===== src/rtl/chiptune_pkg.sv =====
// Shared types and constants for the chiptune voice engine: note-field layout,
// waveform encoding, per-octave phase increments and the noise LFSR step.
package chiptune_pkg;

    typedef enum logic [1:0] {
        WAVE_SQR   = 2'd0,
        WAVE_PULSE = 2'd1,
        WAVE_TRI   = 2'd2,
        WAVE_NOISE = 2'd3
    } wave_t;

    typedef enum logic {
        SEQ_IDLE = 1'b0,
        SEQ_TRIG = 1'b1
    } seq_state_t;

    // One channel's byte in note_data, MSB first: {trig, wave[1:0], oct[1:0], note[2:0]}
    typedef struct packed {
        logic       trig;
        wave_t      wave;
        logic [1:0] oct;
        logic [2:0] note;
    } note_t;

    localparam int NOTE_LSB = 0;
    localparam int OCT_LSB  = 3;
    localparam int WAVE_LSB = 5;
    localparam int TRIG_BIT = 7;
    localparam int FIELD_W  = 8;

    localparam logic [7:0] NOTE_INC [0:7] = '{
        8'd86, 8'd91, 8'd97, 8'd102, 8'd108, 8'd115, 8'd122, 8'd129
    };

    localparam logic [14:0] LFSR_SEED = 15'h0001;

    // Fibonacci form of x^15 + x^14 + 1, shifting towards the MSB
    function automatic logic [14:0] lfsr_step(input logic [14:0] cur);
        return {cur[13:0], cur[14] ^ cur[13]};
    endfunction

endpackage


===== src/rtl/chiptune_voice.sv =====
// One synthesiser voice: phase accumulator, envelope, noise LFSR and the
// combinational waveform shaper feeding the mixer.
module chiptune_voice
    import chiptune_pkg::*;
#(
    parameter int         PHASE_W = 16,
    parameter int         VOL_W   = 6,
    parameter logic [3:0] DECAY   = 4'd2
) (
    input  logic             clk,
    input  logic             rst_n,
    input  logic             sample_stb,
    input  logic             decay_en,
    input  logic             seq_trig,
    input  note_t            note,
    output logic [VOL_W-1:0] voice_out
);

    localparam logic [VOL_W-1:0] VOL_MAX = {VOL_W{1'b1}};

    logic [PHASE_W-1:0] phase_q, phase_d;
    logic [VOL_W-1:0]   vol_q, vol_d;
    logic [14:0]        lfsr_q, lfsr_d;
    logic               sb_prev_q, sb_prev_d;
    logic [4:0]         win_s;
    logic [3:0]         tri_s;
    logic [VOL_W+3:0]   tri_prod_s;

    // Five-bit window whose MSB is the octave-selected raw bit
    always_comb begin
        case (note.oct)
            2'd0:    win_s = phase_q[PHASE_W-1 -: 5];
            2'd1:    win_s = phase_q[PHASE_W-2 -: 5];
            2'd2:    win_s = phase_q[PHASE_W-3 -: 5];
            2'd3:    win_s = phase_q[PHASE_W-4 -: 5];
            default: win_s = phase_q[PHASE_W-1 -: 5];
        endcase
        tri_s      = win_s[4] ? ~win_s[3:0] : win_s[3:0];
        tri_prod_s = {{VOL_W{1'b0}}, tri_s} * {4'b0000, vol_q};
    end

    // Next-state for phase, envelope (trigger beats decay) and noise
    always_comb begin
        sb_prev_d = win_s[4];
        if (sample_stb) begin
            phase_d = phase_q + {{(PHASE_W-8){1'b0}}, NOTE_INC[note.note]};
        end else begin
            phase_d = phase_q;
        end
        if (seq_trig && note.trig) begin
            vol_d = VOL_MAX;
        end else if (decay_en) begin
            vol_d = vol_q - (vol_q >> DECAY);
        end else begin
            vol_d = vol_q;
        end
        if (win_s[4] && !sb_prev_q) begin
            lfsr_d = lfsr_step(lfsr_q);
        end else begin
            lfsr_d = lfsr_q;
        end
    end

    // Voice state registers
    always_ff @(posedge clk or negedge rst_n) begin
        if (!rst_n) begin
            phase_q   <= {PHASE_W{1'b0}};
            vol_q     <= {VOL_W{1'b0}};
            lfsr_q    <= LFSR_SEED;
            sb_prev_q <= 1'b0;
        end else begin
            phase_q   <= phase_d;
            vol_q     <= vol_d;
            lfsr_q    <= lfsr_d;
            sb_prev_q <= sb_prev_d;
        end
    end

    // Waveform shaping; the mixer registers the result
    always_comb begin
        case (note.wave)
            WAVE_SQR:   voice_out = win_s[4] ? vol_q : {VOL_W{1'b0}};
            WAVE_PULSE: voice_out = (win_s[4] && win_s[3]) ? vol_q : {VOL_W{1'b0}};
            WAVE_TRI:   voice_out = tri_prod_s[VOL_W+3:4];
            WAVE_NOISE: voice_out = lfsr_q[0] ? vol_q : {VOL_W{1'b0}};
            default:    voice_out = {VOL_W{1'b0}};
        endcase
    end

endmodule


===== src/rtl/chiptune_voice_engine.sv =====
// N-voice chiptune engine: song sequencer FSM stepping on frame ticks,
// per-voice generators, registered mixer and first-order sigma-delta PWM.
module chiptune_voice_engine
    import chiptune_pkg::*;
#(
    parameter int                  NUM_CH         = 3,
    parameter int                  PHASE_W        = 16,
    parameter int                  VOL_W          = 6,
    parameter int                  SONG_LEN       = 288,
    parameter int                  TICKS_PER_BEAT = 6,
    parameter logic [4*NUM_CH-1:0] CH_DECAY       = {4'd2, 4'd2, 4'd3}
) (
    input  logic                                  clk,
    input  logic                                  rst_n,
    input  logic                                  run,
    input  logic                                  sample_stb,
    input  logic                                  tick_stb,
    input  logic [NUM_CH-1:0]                     mute,
    output logic [$clog2(SONG_LEN)-1:0]           song_addr,
    input  logic [8*NUM_CH-1:0]                   note_data,
    output logic [VOL_W+$clog2(NUM_CH)-1:0]       mix_out,
    output logic                                  audio_pwm
);

    localparam int SA_W   = $clog2(SONG_LEN);
    localparam int MIX_W  = VOL_W + $clog2(NUM_CH);
    localparam int BEAT_W = $clog2(TICKS_PER_BEAT);
    localparam logic [SA_W-1:0]   ADDR_LAST = SA_W'(SONG_LEN - 1);
    localparam logic [BEAT_W-1:0] BEAT_LAST = BEAT_W'(TICKS_PER_BEAT - 1);

    seq_state_t        state_q, state_d;
    logic [BEAT_W-1:0] beat_q, beat_d;
    logic [SA_W-1:0]   song_addr_q, song_addr_d;
    logic [MIX_W-1:0]  mix_q, mix_d;
    logic [MIX_W-1:0]  pwm_acc_q, pwm_acc_d;
    logic              pwm_q, pwm_d;
    logic [MIX_W:0]    acc_sum_s;
    logic              beat_wrap_s;
    logic              decay_en_s;
    logic              seq_trig_s;
    note_t             notes_s [NUM_CH];
    logic [VOL_W-1:0]  voice_out_s [NUM_CH];

    // Sequencer next-state: a beat boundary moves the song and opens TRIG
    always_comb begin
        beat_wrap_s = tick_stb && run && (beat_q == BEAT_LAST);
        decay_en_s  = tick_stb && !beat_wrap_s;
        seq_trig_s  = (state_q == SEQ_TRIG);
        if (beat_wrap_s) begin
            beat_d      = {BEAT_W{1'b0}};
            song_addr_d = (song_addr_q == ADDR_LAST) ? {SA_W{1'b0}}
                                                     : song_addr_q + {{(SA_W-1){1'b0}}, 1'b1};
        end else if (tick_stb && run) begin
            beat_d      = beat_q + {{(BEAT_W-1){1'b0}}, 1'b1};
            song_addr_d = song_addr_q;
        end else begin
            beat_d      = beat_q;
            song_addr_d = song_addr_q;
        end
        case (state_q)
            SEQ_IDLE: state_d = beat_wrap_s ? SEQ_TRIG : SEQ_IDLE;
            SEQ_TRIG: state_d = SEQ_IDLE;
            default:  state_d = SEQ_IDLE;
        endcase
    end

    // Sequencer FSM and position registers
    always_ff @(posedge clk or negedge rst_n) begin
        if (!rst_n) begin
            state_q     <= SEQ_IDLE;
            beat_q      <= {BEAT_W{1'b0}};
            song_addr_q <= ADDR_LAST;
        end else begin
            state_q     <= state_d;
            beat_q      <= beat_d;
            song_addr_q <= song_addr_d;
        end
    end

    genvar gc;
    generate
        for (gc = 0; gc < NUM_CH; gc++) begin : g_ch
            assign notes_s[gc] = note_t'(note_data[gc*FIELD_W +: FIELD_W]);

            chiptune_voice #(
                .PHASE_W (PHASE_W),
                .VOL_W   (VOL_W),
                .DECAY   (CH_DECAY[gc*4 +: 4])
            ) u_voice (
                .clk        (clk),
                .rst_n      (rst_n),
                .sample_stb (sample_stb),
                .decay_en   (decay_en_s),
                .seq_trig   (seq_trig_s),
                .note       (notes_s[gc]),
                .voice_out  (voice_out_s[gc])
            );
        end
    endgenerate

    // Mixer sum and sigma-delta accumulation; MIX_W is sized to never overflow
    always_comb begin
        mix_d = {MIX_W{1'b0}};
        for (int c = 0; c < NUM_CH; c++) begin
            if (!mute[c]) begin
                mix_d = mix_d + MIX_W'(voice_out_s[c]);
            end else begin
                mix_d = mix_d;
            end
        end
        acc_sum_s = {1'b0, pwm_acc_q} + {1'b0, mix_q};
        pwm_d     = acc_sum_s[MIX_W];
        pwm_acc_d = acc_sum_s[MIX_W-1:0];
    end

    // Mixer and PWM registers
    always_ff @(posedge clk or negedge rst_n) begin
        if (!rst_n) begin
            mix_q     <= {MIX_W{1'b0}};
            pwm_acc_q <= {MIX_W{1'b0}};
            pwm_q     <= 1'b0;
        end else begin
            mix_q     <= mix_d;
            pwm_acc_q <= pwm_acc_d;
            pwm_q     <= pwm_d;
        end
    end

    assign song_addr = song_addr_q;
    assign mix_out   = mix_q;
    assign audio_pwm = pwm_q;

endmodule


===== config.mk =====
export PLATFORM = asap7
export DESIGN_NAME = chiptune_voice_engine
export DESIGN_NICKNAME = d
export VERILOG_FILES = /design/src/rtl/chiptune_pkg.sv /design/src/rtl/chiptune_voice.sv /design/src/rtl/chiptune_voice_engine.sv
export SDC_FILE = /design/constraint.sdc
export NUM_CORES = 1
export LEC_CHECK = 0
export BUFFER_PORTS_ARGS = -buffer_cell BUFx4_ASAP7_75t_R
export CAP_MARGIN = 20
export CORE_AREA = 0.8 0.8 23.6 23.8
export CORNER = WC
export CTS_CLUSTER_DIAMETER = 8
export CTS_CLUSTER_SIZE = 14
export DETAILED_ROUTE_END_ITERATION = 8
export DIE_AREA = 0 0 24.4 24.6
export HOLD_SLACK_MARGIN = 2.0
export PLACE_DENSITY = 0.61
export RECOVER_POWER = 50
export SYNTH_ARGS = -nofsm -noshare
export SYNTH_HDL_FRONTEND = slang
export SYNTH_SLANG_ARGS = --single-unit

===== constraint.sdc =====
# times in ps, capacitances in fF
create_clock -name clk -period 4470 [get_ports clk]
set_input_delay 670.5 -clock clk [delete_from_list [all_inputs] [get_ports clk]]
set_output_delay 670.5 -clock clk [all_outputs]
set_load 0.5 [all_outputs]

Word level (Yosys, flattened, before mapping) --
Memory sizes are Yosys's and may differ from the RTL's. Cells that the tools add are included. Widths: inputs -> output; s select.
Word-level totals: bits in registers 144, bits in latches 0, bits in writable memories 0, ROM bits 192, input port bits 32, output and inout bits 18, word-level logic and storage cells 132, memories 3
Cells by class: add/sub/neg operators 11, $mul 3, divide/modulo/power cells 0, $lt $le $gt $ge 3, equal/unequal tests 20, shift-type cells 0, muxes and demuxes 38, bitwise operators 10, reduce and logical (&&, ||, !) cells 26
Memory list:
- (name not given) | words 8, bits a word 8, read ports 1, clocked after memory_dff 0, wr ports 0, RTL line chiptune_voice.sv:46 | phase_d = phase_q + {{(PHASE_W-8){1'b0}}, NOTE_INC[note.note]};
- (name not given) | words 8, bits a word 8, read ports 1, clocked after memory_dff 0, wr ports 0, RTL line chiptune_voice.sv:46
- (name not given) | words 8, bits a word 8, read ports 1, clocked after memory_dff 0, wr ports 0, RTL line chiptune_voice.sv:46
Operators with widths (number):
- $mux 6 | 16
- $pmux 6 s4 | 3
- $mux 8 | 8
- $pmux 5 s4 | 3
- $add 16x8->16 | 3
- $mul 4x6->10 | 3
- $eq 2x2->1 const B | 12
- $add 8x6->8 | 2
- $eq 2x1->1 const B | 6
- $ge 4x4->1 const B | 3
- $logic_and 1x1->1 | 12
- $logic_not 2->1 | 6
- $mux 4 | 3
- $not 3->4 | 3
- $not 4->4 | 3
- $sub 6x4->6 | 2
- $add 8x8->9 | 1
- $add 9x1->9 const B | 1
- $eq 9x9->1 const B | 1
- $mux 9 | 1
- $reduce_bool 2->1 | 4
- $mux 3 | 2
- $sub 6x3->6 | 1
- $logic_not 1->1 | 4
- 6 further kinds | 8

Logic depth before layout (Yosys ltp) --
Gate-level depths: netlist of run 1.
depth in word-level cells 11, mapped depth 35

By module --
A second synthesis of run 1 with hierarchy kept.
Second synthesis, totals: cell total of the unflattened synthesis 1356, area, all modules 185.195 um^2
Modules (own cells, without submodules):
- chiptune_voice at g_ch[0].u_voice | instances 1, cells an instance 379, area each 51.686 um^2, sequential area each 14.405 um^2
- chiptune_voice at g_ch[1].u_voice | instances 1, cells an instance 364, area each 50.782 um^2, sequential area each 14.405 um^2
- chiptune_voice at g_ch[2].u_voice | instances 1, cells an instance 360, area each 49.616 um^2, sequential area each 14.405 um^2
- chiptune_voice_engine | instances 1, cells an instance 253, area each 33.111 um^2, sequential area each 11.372 um^2

Worst setup path after synthesis of run 1 --
No wires, ideal clock.
path type in2reg, start input note_data[4], end register mix_q[6], in the netlist mix_out[6], setup time 14.4 ps, arrival 2244.2 ps, path slack 2211.4 ps, stages 35, path through BUFx12f -> INVx3 -> AO211x2 -> AND2x2 -> XNOR2x2 -> OR2x2 -> XOR2x2 -> XOR2x2 -> FAx1 -> INVx1 -> OR3x1 -> AO21x1 -> FAx1 -> FAx1 -> INVx1 -> FAx1 -> XOR2x2 -> INVx1 -> OR5x1 -> AND5x1 -> OA211x2 -> NOR2x1 -> FAx1 -> FAx1 -> NAND2x1 -> OA21x2 -> OA31x2 -> MAJx2 -> FAx1 -> NAND2x1 -> NOR2x1 -> AO32x1 -> AO21x1 -> AO21x1 -> OR5x1
Between the ends: cells in the longest elaborated chain, start to end 11, elaborated cells on any way between the ends 17
Ends and longest elaborated chain:
- from (decl) | RTL line chiptune_voice_engine.sv:20 | input logic [8*NUM_CH-1:0] note_data,
- $eq 2x2->1 (tied with other cells) | RTL line chiptune_voice.sv:31 | case (note.oct)
- $pmux 5 s4 * | RTL line chiptune_voice.sv:31
- $not 4->4 | RTL line chiptune_voice.sv:38 | tri_s = win_s[4] ? ~win_s[3:0] : win_s[3:0];
- $mux 4 | RTL line chiptune_voice.sv:38
- $mul 4x6->10 | RTL line chiptune_voice.sv:39 | tri_prod_s = {{VOL_W{1'b0}}, tri_s} * {4'b0000, vol_q};
- $pmux 6 s4 * | RTL line chiptune_voice.sv:81 | case (note.wave)
- $mux 6 * | RTL line chiptune_voice_engine.sv:105 | if (!mute[c]) begin
- $add 8x6->8 | RTL line chiptune_voice_engine.sv:106 | mix_d = mix_d + MIX_W'(voice_out_s[c]);
- $mux 8 * | RTL line chiptune_voice_engine.sv:105
- $add 8x6->8 | RTL line chiptune_voice_engine.sv:106
- $mux 8 * | RTL line chiptune_voice_engine.sv:105
- named net mix_d[6] | RTL line chiptune_voice_engine.sv:34 | logic [MIX_W-1:0] mix_q, mix_d;
- to (signal assigned) | RTL line chiptune_voice_engine.sv:119 | mix_q <= {MIX_W{1'b0}};
- to (signal assigned) | RTL line chiptune_voice_engine.sv:123 | mix_q <= mix_d;
- to (decl) | RTL line chiptune_voice_engine.sv:34
The timed path passes the listed nets; every way through them passes the cells marked *. A chain may end at the register's enable or synchronous reset.

Worst setup path in the final report of run 1 --
Same ends and word-level chain as after synthesis.

==> run metrics, run 1 <==
Die Span X about 24 µm; number of clock sinks between 100 and 150; Min Hold Slack ~82 ps; CP Capture Type flop; post-detailed-route wirelength per cell 1.822 µm; Post-Synthesis Cells around 1200; Rows 85; top post-synthesis cells by area DFFASRHQNx1, FAx1, XNOR2x2; ant diodes 0; Final Hold Fails 0; multi-input logic area about 97 µm²; M3 Usage GRT 0.1144; PostCTS Resize Cnt 0; clock period minus worst slack approximately 2300 ps; Worst-Margin Slew 401.5 ps; Worst Hold Class reg -> reg; pwr/cell area about 1400 nW/µm²; Pleak 1.744 µW; Max Clk Rate around 0.44 GHz; DRC Markers 0; postcts setup bufs 0; Worst EP required ~4600 ps; worst-case clock buffer depth 2; failing checks slew limit; number of port buffers 49; Int Pwr between 150 and 200 µW; normalized max-slew margin -0.2546; H-tree levels 4; outcome finished, violations left; routed via count 10475; vias in the first global route 9817; Clock power frac 0.151; CTS clk-pin slew, worst paths between 15 and 20 ps; M2 Use GR 0.1395; register area share after synthesis 0.3323; TritonCTS clock tree built; Crit-path slowest cell FAx1; most used cell, CP FAx1; Worst path max stage delay about 130 ps; largest net degree at the start of global routing between 50 and 60; clock skew ~9.1 ps; GRT Residual Overflow 0; core area ~520 µm²; fillers ~2400; total power approximately 260 µW; Post-Synthesis Cell Area ~160 µm²; setup TNS 0 ps; Logic pwr share 0.590; Total Die Area 600.2 µm²; Max VDD drop roughly 0.38 mV; Clock Latency Late Sink about 120 ps; GRT Total Usage 0.05946; sequential power share 0.259; Synth top cells by count INVx1, DFFASRHQNx1, XNOR2x2, AND3x1, NOR2x1; top-count cell post-synth INVx1; NumNets Final 1450; Via density approximately 6.8; register area ~55 µm²; post-DP HPWL between 2000 and 2500 µm; CTS Root Cell BUFx8; ys flop type DFFASRHQNx1; total CTS buffers 17; WS Path Type in -> reg; remaining antenna violation count 0; Die Span Y 24.60 µm; cell taking the most area after synthesis DFFASRHQNx1; Net Sw Frac 0.4063; first-pass iteration count of the detailed router 4; Worst Path Arrival around 2400 ps; global-route wire length before repair between 4000 and 5000 µm; part of the cycle the worst path needs 0.5132; Max Cap Viol 0; max-slew violations 110; Ports 50; final setup violation count 0; hold buffer count at CTS 0; Synth Register Bits 144; CP Launch Type input pin; drt first-iter violations roughly 280; post-synth cell types 47; GR Util M4 0.01960; NetSw 105.7 µW; RSZ-0062 raised after global routing no; area share of the largest cell type after synthesis 0.3323; Syn Area/Cell between 0.1 and 0.15 µm²; GP Congestion approximately 0.55; Cell Count, Final, Fillers Out about 1500; area grow syn2layout 11.64%; starting density of the core 0.3141; ys async rst share 1.000; Routed Wire Length approximately 2800 µm; Synth Warn # 1; share of layout cells above drive strength 1 0.3087; CP max FO 22; placed cells ~1500; Top Usage Layer GRT M2
## registers in the layout, summed over array words and instances (netlist names)
name / cells
g_ch.u_voice.phase_q: 48
g_ch.u_voice.lfsr_q: 45
g_ch.u_voice.vol_q: 18
song_addr: 9
mix_out: 8
pwm_acc_q: 8
beat_q: 3
g_ch.u_voice.sb_prev_q: 3
audio_pwm: 1
seq_trig_s: 1
## power by group through the flow
| stage | sequential [µW] | clock (µW) | combinational, µW |
|---|---|---|---|
| 2_1_floorplan | 61.1 | 0 | 148 |
| 3_3_place_gp | 67.7 | 0 | 152 |
| 3_5_place_dp | 67.8 | 0 | 154 |
| 4_1_cts | 67.4 | 40.4 | 154 |
| 5_1_grt | 68.7 | 41.6 | 163 |
| 6_report | 67.3 | 39.3 | 154 |
## worst max-delay path, delay by kind of cell
family / cells / cell delay [ps]
AND/OR/NAND/NOR: 10 / 464
adder cells (fa/ha/maj): 8 / 467
AO/OA/AOI/OAI: 8 / 354
XOR/XNOR: 4 / 251
buffers and inverters: 5 / 174
## stage by stage
stage               worst slack [ps]  instance area, µm²    util
floorplan                       2211               170.5       -
global placement                2100               175.8  0.3362
detailed placement              2071               175.8  0.3362
CTS                             2185               183.6  0.3510
global route                    2118               183.4  0.3507
finish                          2176               183.4  0.3507
## kinds of logic (layout without fill, tap and decap cells)
logic type | after synthesis | in the layout | synth area share
AOI/OAI and AO/OA | 278 | 278 | 0.2048
other | 1 | 144 | 0.0002663
buffers and inverters | 230 | 251 | 0.07571
xor gates and xnor gates | 90 | 90 | 0.08796
DFF | 144 | 144 | 0.3323
adders and majority gates | 76 | 76 | 0.08911
and+or+nand+nor | 384 | 384 | 0.2099
## worst paths after layout
check | startpoint | depth (start not counted) | slack (ps) | endpoint
hold reg to reg | g_ch[0].u_voice.lfsr_q[10]$_DFFE_PN0P_ | 1 | 82 | g_ch[0].u_voice.lfsr_q[10]$_DFFE_PN0P_
min in group asynchronous | rst_n | 1 | 611 | g_ch[0].u_voice.phase_q[8]$_DFFE_PN0P_
hold / removal | g_ch[0].u_voice.lfsr_q[10]$_DFFE_PN0P_ | 1 | 82 | g_ch[0].u_voice.lfsr_q[10]$_DFFE_PN0P_
setup reg to reg | g_ch[0].u_voice.phase_q[12]$_DFFE_PN0P_ | 34 | 2668 | mix_out[6]$_DFF_PN0_
max in group asynchronous | rst_n | 2 | 3468 | song_addr[3]$_DFFE_PN1P_
setup / recovery | note_data[4] | 35 | 2176 | mix_out[6]$_DFF_PN0_
## final cells by class
cell class	instances	share of cell area
Tap cell	170	0.02703
Clock buffer	24	0.03585
Inverter	166	0.04007
Clock inverter	8	0.006360
Timing Repair Buffer	53	0.02870
Sequential cell	144	0.2976
Multi-Input combinational cell	828	0.5300
Tie cell	144	0.03434
## layout by cell type, fill, tap and decap left out, types with 3 or more instances in the layout
master       instances
XOR2x2              22
MAJx2               12
XNOR2x2             67
INVx3                3
OR5x1                8
OAI22x1              9
NAND3x1              3
BUFx4               48
NOR2x1              66
AO21x1              56
FAx1                64
OR2x2               44
AO22x1               5
OA222x2              3
TIEHIx1            144
NAND2x1             64
BUFx10               5
AND4x1               8
AO31x2               4
INVx4                4
DFFASRHQNx1        144
AO221x1              5
BUFx16f             16
OR4x1                5
AND3x1              66
OA22x2              11
OR3x1               53
BUFx2                6
AOI211x1             5
AO211x2             13
AND2x2              62
AOI21x1             47
INVx1              162
OA211x2             29
OAI21x1             24
OA21x2              60
## per-layer routing
metal / wire length (µm) / vias up
M1: - / 3995
M2: 1147 / 6048
M3: 1389 / 389
M4: 193 / 43
M5: 71 / 0
M6: 0 / 0
M7: 0 / -
Note: power is estimated with default switching activity, not from simulation.
==> run 2, diff against run 1 <==
==> constraint.sdc (replaced) <==
# times in ps, capacitances in fF
create_clock -name clk -period 2270 [get_ports clk]
set_input_delay 340.5 -clock clk [delete_from_list [all_inputs] [get_ports clk]]
set_output_delay 340.5 -clock clk [all_outputs]
set_load 0.5 [all_outputs]
==> run 2 against run 1 <==
  * First-iteration DRC count shrank 4.6%
  * The flow still finishes with violations (slew limit)
  * Register-to-register slack lost 2200 ps
  * Non-clock buffer count is the same
  * Utilization shrank 0.061 points
  * Worst hold slack gained 0.51 ps
  * Clock power grew 90%
==> run metrics, run 2 (synthesized netlist as in run 1, its figures left out) <==
first-pass iteration count of the detailed router 4; Die Span Y approximately 25 µm; fillers roughly 2400; vias in the first global route 9888; RSZ-0062 raised after global routing no; DRC Markers 0; Total Die Area ~600 µm²; FF-to-FF setup slack ~450 ps; GRT Total Usage 0.06053; number of clock sinks approximately 140; drt first-iter violations 270; CP Launch Point note_data[4]; Die Span X between 20 and 25 µm; total CTS buffers 17; CP max FO 22; critical path capture point mix_out[6]$_DFF_PN0_; ant diodes 0; commonest cells after routing, fill and taps aside INVx1, DFFASRHQNx1, TIEHIx1, XNOR2x2; outcome finished, violations left; Max Clk Rate about 0.51 GHz; Final Hold Fails 0; Clock Latency Late Sink between 100 and 150 ps; remaining antenna violation count 0; share of layout cells above drive strength 1 0.3087; setup slack after layout between 200 and 300 ps; final setup violation count 0; core area about 520 µm²; normalized max-slew margin -0.2772; Max VDD drop 0.9454 mV; most used cell, CP FAx1; Worst R2R Start g_ch[0].u_voice.phase_q[12]$_DFFE_PN0P_; total power between 500 and 600 µW; CP Capture Type flop; NumNets Final between 1000 and 1500; Largest regs g_ch.u_voice.phase_q (48), g_ch.u_voice.lfsr_q (45), g_ch.u_voice.vol_q (18); area grow syn2layout 11.45%; Rows between 80 and 90; Worst-Margin Slew 408.7 ps; PostCTS Resize Cnt 0; H-tree levels 4; Worst EP required between 2000 and 2500 ps; number of port buffers 49; Crit-path slowest cell FAx1; post-DP HPWL 2147 µm; largest net degree at the start of global routing 55; global-route wire length before repair roughly 4700 µm; GRT Residual Overflow 0; Ports 50; part of the cycle the worst path needs 0.8713; clock skew a little under 10 ps; Pleak 1.737 µW; CTS Root Cell BUFx8; FF-to-FF path depth 34; routed via count about 11000; Top reg by flops g_ch.u_voice.phase_q; pre-CTS WS approximately 200 ps; starting density of the core 0.3141; most common cell after layout, fill and taps aside INVx1; Worst Path Arrival between 2000 and 2500 ps; Worst path max stage delay roughly 130 ps; CP Launch Type input pin; CTS clk-pin slew, worst paths between 20 and 25 ps; TritonCTS clock tree built; Routed Wire Length 2826 µm; postcts setup bufs 0; Worst Hold Class reg -> reg; hold buffer count at CTS 0; max-slew violations 110; GP Congestion ~0.55; setup TNS 0 ps; failing checks slew limit; worst-case clock buffer depth 2; Max Cap Viol 0; Post-DP Area approximately 180 µm²; WS Path Type in -> reg; clock period minus worst slack 1978 ps; reg2reg end mix_out[6]$_DFF_PN0_; post-detailed-route wirelength per cell approximately 1.8 µm; post-route cell area about 180 µm²; Via density 6.861; pwr/cell area 2774 nW/µm²; max reg flops 48
run 2: how the worst min path moves through the flow:
stage	startpoint	endpoint	slack, ps	cells after the start
detailed placement	g_ch[0].u_voice.lfsr_q[6]$_DFFE_PN0P_	g_ch[0].u_voice.lfsr_q[6]$_DFFE_PN0P_	83	1
finish	g_ch[1].u_voice.lfsr_q[7]$_DFFE_PN0P_	g_ch[1].u_voice.lfsr_q[7]$_DFFE_PN0P_	82	1
global route	g_ch[0].u_voice.lfsr_q[1]$_DFFE_PN0P_	g_ch[0].u_voice.lfsr_q[1]$_DFFE_PN0P_	86	1
global placement	g_ch[1].u_voice.lfsr_q[12]$_DFFE_PN0P_	g_ch[1].u_voice.lfsr_q[12]$_DFFE_PN0P_	82	1
CTS	g_ch[0].u_voice.lfsr_q[11]$_DFFE_PN0P_	g_ch[0].u_voice.lfsr_q[11]$_DFFE_PN0P_	82	1
floorplan	g_ch[0].u_voice.lfsr_q[1]$_DFFE_PN0P_	g_ch[0].u_voice.lfsr_q[1]$_DFFE_PN0P_	80	1
run 2: report_power, final:
| group | total, µW | leakage [µW] | switching, µW | internal, µW |
|---|---|---|---|---|
| clock | 74.7 | 0.147 | 30.4 | 44.1 |
| combinational | 301 | 1.22 | 147 | 153 |
| sequential | 132 | 0.366 | 33.6 | 98.1 |
| total | 508 | 1.74 | 211 | 295 |
run 2: cell type report:
class | count | area (µm²) | area share
Clock inverter | 14 | 1.910 | 0.01043
Multi-Input combinational cell | 828 | 97.20 | 0.5309
Clock buffer | 18 | 5.511 | 0.03010
Timing Repair Buffer | 53 | 5.263 | 0.02875
Inverter | 166 | 7.348 | 0.04014
Tie cell | 144 | 6.299 | 0.03440
Sequential cell | 144 | 54.59 | 0.2982
Tap cell | 170 | 4.957 | 0.02708
run 2: stage by stage:
step | util | instances | hold WS, ps
global route | 0.3501 | 1537 | 85.84
floorplan | - | 1346 | 79.56
global placement | 0.3362 | 1505 | 81.73
CTS | 0.3504 | 1537 | 82.46
finish | 0.3501 | 1537 | 82.24
detailed placement | 0.3362 | 1505 | 82.86
run 2: layer usage:
layer / vias up / track usage / part of all wire / routed length, µm
M7: - / 0 / 0 / 0
M6: 0 / 0 / 0 / 0
M5: 0 / 0.01674 / 0.025 / 71
M4: 44 / 0.02096 / 0.068 / 193
M3: 377 / 0.1164 / 0.50 / 1399
M2: 6128 / 0.1429 / 0.41 / 1161
M1: 3996 / - / - / -
run 2: critical path, delay by kind of cell:
family / cells / cell delay (ps)
simple gates: 10 / 468
buf+inv: 5 / 175
xor+xnor: 4 / 251
fa+ha+maj: 8 / 475
compound gates: 8 / 354
==> run 3, diff against run 2 <==
--- a/config.mk
+++ b/config.mk
@@ -7,15 +7,16 @@
 export LEC_CHECK = 0
 export BUFFER_PORTS_ARGS = -buffer_cell BUFx4_ASAP7_75t_R
 export CAP_MARGIN = 20
-export CORE_AREA = 0.8 0.8 23.6 23.8
+export CORE_AREA = 0.8 0.8 18.2 18.4
 export CORNER = WC
 export CTS_CLUSTER_DIAMETER = 8
 export CTS_CLUSTER_SIZE = 14
 export DETAILED_ROUTE_END_ITERATION = 8
-export DIE_AREA = 0 0 24.4 24.6
+export DIE_AREA = 0 0 19 19.2
 export HOLD_SLACK_MARGIN = 2.0
-export PLACE_DENSITY = 0.61
+export PLACE_DENSITY = 0.86
 export RECOVER_POWER = 50
 export SYNTH_ARGS = -nofsm -noshare
 export SYNTH_HDL_FRONTEND = slang
 export SYNTH_SLANG_ARGS = --single-unit
+export TNS_END_PERCENT = 100
==> run 3 against run 2 <==
  * The flow still finishes with violations (slew limit)
  * Final cell count decreased by 2.6%
  * Global-route usage increased by 3.2 points
  * Total power down 3.2%
  * Largest power group unchanged
  * Clock skew is 4.4 ps higher
  * Combinational power about the same
  * Critical path depth shrank 1
  * Worst hold slack lost 0.44 ps
  * Sequential share of layout area increased by 0.38 points
  * Fmax up 0.37%
  * Critical endpoint unchanged
  * Utilization increased by 24 points
  * Via count up 1.3%
  * Critical path type unchanged
  * Flip-flop and latch count stayed put
==> run metrics, run 3 (synthesized netlist as in run 1, its figures left out) <==
outcome finished, violations left; failing checks slew limit; worst-case clock buffer depth 2; Rows 65; core area 305.2 µm²; ant diodes 0; PostCTS Resize Cnt 0; Crit-path slowest cell FAx1; RSZ-0062 raised after global routing no; first-pass iteration count of the detailed router 4; GRT Total Usage 0.09275; max-slew violations 120; Via density between 7 and 8; CP bufs+invs 5; clock skew ~14 ps; total CTS buffers 17; Clock Latency Late Sink approximately 130 ps; Worst Path Arrival just over 2000 ps; WS Path Type in -> reg; fillers 1408; setup TNS 0 ps; Total Die Area ~360 µm²; Max VDD drop between 0.9 and 1 mV; Final Hold Fails 0; Worst path max stage delay between 100 and 150 ps; number of port buffers slightly below 50; most common cell after layout, fill and taps aside INVx1; starting density of the core 0.5383; Die Span X 19 µm; Worst EP required 2377 ps; multi-input logic area 97.20 µm²; Die Span Y 19.20 µm; commonest cells after routing, fill and taps aside INVx1, DFFASRHQNx1, TIEHIx1, XNOR2x2; Top delay family on crit path simple AND/OR/NAND/NOR gates; clock period minus worst slack between 1500 and 2000 ps; Ports 50; DRC Markers 0; GRT Residual Overflow 0; final setup violation count 0; H-tree levels 4; CP Capture Type flop; Worst Hold Class reg -> reg; normalized max-slew margin -0.5484; Pleak 1.688 µW; CP max FO 22; Worst-Margin Slew 495.5 ps; Routed Wire Length 2684 µm; global-route wire length before repair between 4000 and 5000 µm; number of clock sinks 144; Max Cap Viol 0; postcts setup bufs 0; GP Congestion approximately 0.58; remaining antenna violation count 0; post-DP HPWL between 2000 and 2500 µm; total power between 400 and 500 µW; part of the cycle the worst path needs 0.8681; vias in the first global route between 10000 and 15000; post-detailed-route wirelength per cell around 1.8 µm; drt first-iter violations around 330; Top reg by flops g_ch.u_voice.phase_q; max reg flops 48; share of layout cells above drive strength 1 0.3080; Largest regs g_ch.u_voice.phase_q (48), g_ch.u_voice.lfsr_q (45), g_ch.u_voice.vol_q (18); register area 54.59 µm²; CP Launch Type input pin; CTS clk-pin slew, worst paths between 20 and 30 ps; routed via count around 11000; NumNets Final about 1500; Max Clk Rate a little over 0.5 GHz; area grow syn2layout 10.04%; largest net degree at the start of global routing 69; pwr/cell area roughly 2700 nW/µm²; most used cell, CP FAx1; hold buffer count at CTS 0; CTS Root Cell BUFx4; TritonCTS clock tree built
run 3: cell count changes in the layout (fill, tap and decap cells not counted), sizes merged:
cell / delta
BUF: -1
INV: -3
CKINVDC: +4
run 3: power by group:
| group | internal (µW) | switching [µW] |
|---|---|---|
| sequential | 97.9 | 33.6 |
| clock | 28.3 | 28.5 |
| combinational | 153 | 149 |
run 3: final cells by class:
type / instances / area share
repair buffers: 53 / 0.02879
clock inverters: 15 / 0.01645
tie cells: 144 / 0.03484
inverters: 166 / 0.04057
well taps: 130 / 0.02097
clock buffers: 17 / 0.01863
flip-flops and latches: 144 / 0.3020
multi-input cells: 828 / 0.5377
run 3: stage by stage:
stage / utilization / instances / worst slack [ps] / hold slack [ps] / area (µm²)
final: 0.5924 / 1497 / 299.4 / 81.80 / 180.8
after CTS: 0.5930 / 1497 / 324.9 / 82.60 / 181.0
after detailed placement: 0.5722 / 1465 / 202.0 / 83.15 / 174.6
after floorplan: - / 1346 / 341.4 / 79.56 / 170.5
after global placement: 0.5722 / 1465 / 240.1 / 81.43 / 174.6
after global routing: 0.5924 / 1497 / 248.5 / 85.72 / 180.8
run 3: path summary, 6_finish.rpt:
check / from / endpoint / slack, ps / depth (start not counted)
max in group asynchronous: rst_n / g_ch[1].u_voice.lfsr_q[0]$_DFFE_PN1P_ / 1382 / 3
min in group asynchronous: rst_n / g_ch[0].u_voice.phase_q[2]$_DFFE_PN0P_ / 280 / 1
worst max register to register: g_ch[0].u_voice.phase_q[12]$_DFFE_PN0P_ / mix_out[6]$_DFF_PN0_ / 432 / 33
worst min-delay path: g_ch[0].u_voice.lfsr_q[12]$_DFFE_PN0P_ / g_ch[0].u_voice.lfsr_q[12]$_DFFE_PN0P_ / 82 / 1
worst max-delay path: note_data[4] / mix_out[6]$_DFF_PN0_ / 299 / 34
worst min register to register: g_ch[0].u_voice.lfsr_q[12]$_DFFE_PN0P_ / g_ch[0].u_voice.lfsr_q[12]$_DFFE_PN0P_ / 82 / 1
run 3: worst reg2reg max path, delay by kind of cell, from the launching register on:
family / cells / stage delay, ps
and+or+nand+nor: 11 / 519
AOI/OAI and AO/OA: 8 / 346
DFF: 1 / 139
buffers and inverters: 4 / 180
xor gates and xnor gates: 2 / 175
adders and majority gates: 8 / 468
run 3: routing by layer:
| layer | wire length (µm) | track usage | up-vias |
|---|---|---|---|
| M7 | 0 | 0 | - |
| M6 | 0 | 0 | 0 |
| M5 | 42 | 0.01750 | 0 |
| M4 | 230 | 0.01911 | 36 |
| M3 | 1442 | 0.2026 | 556 |
| M2 | 967 | 0.2112 | 6096 |
| M1 | - | - | 3995 |
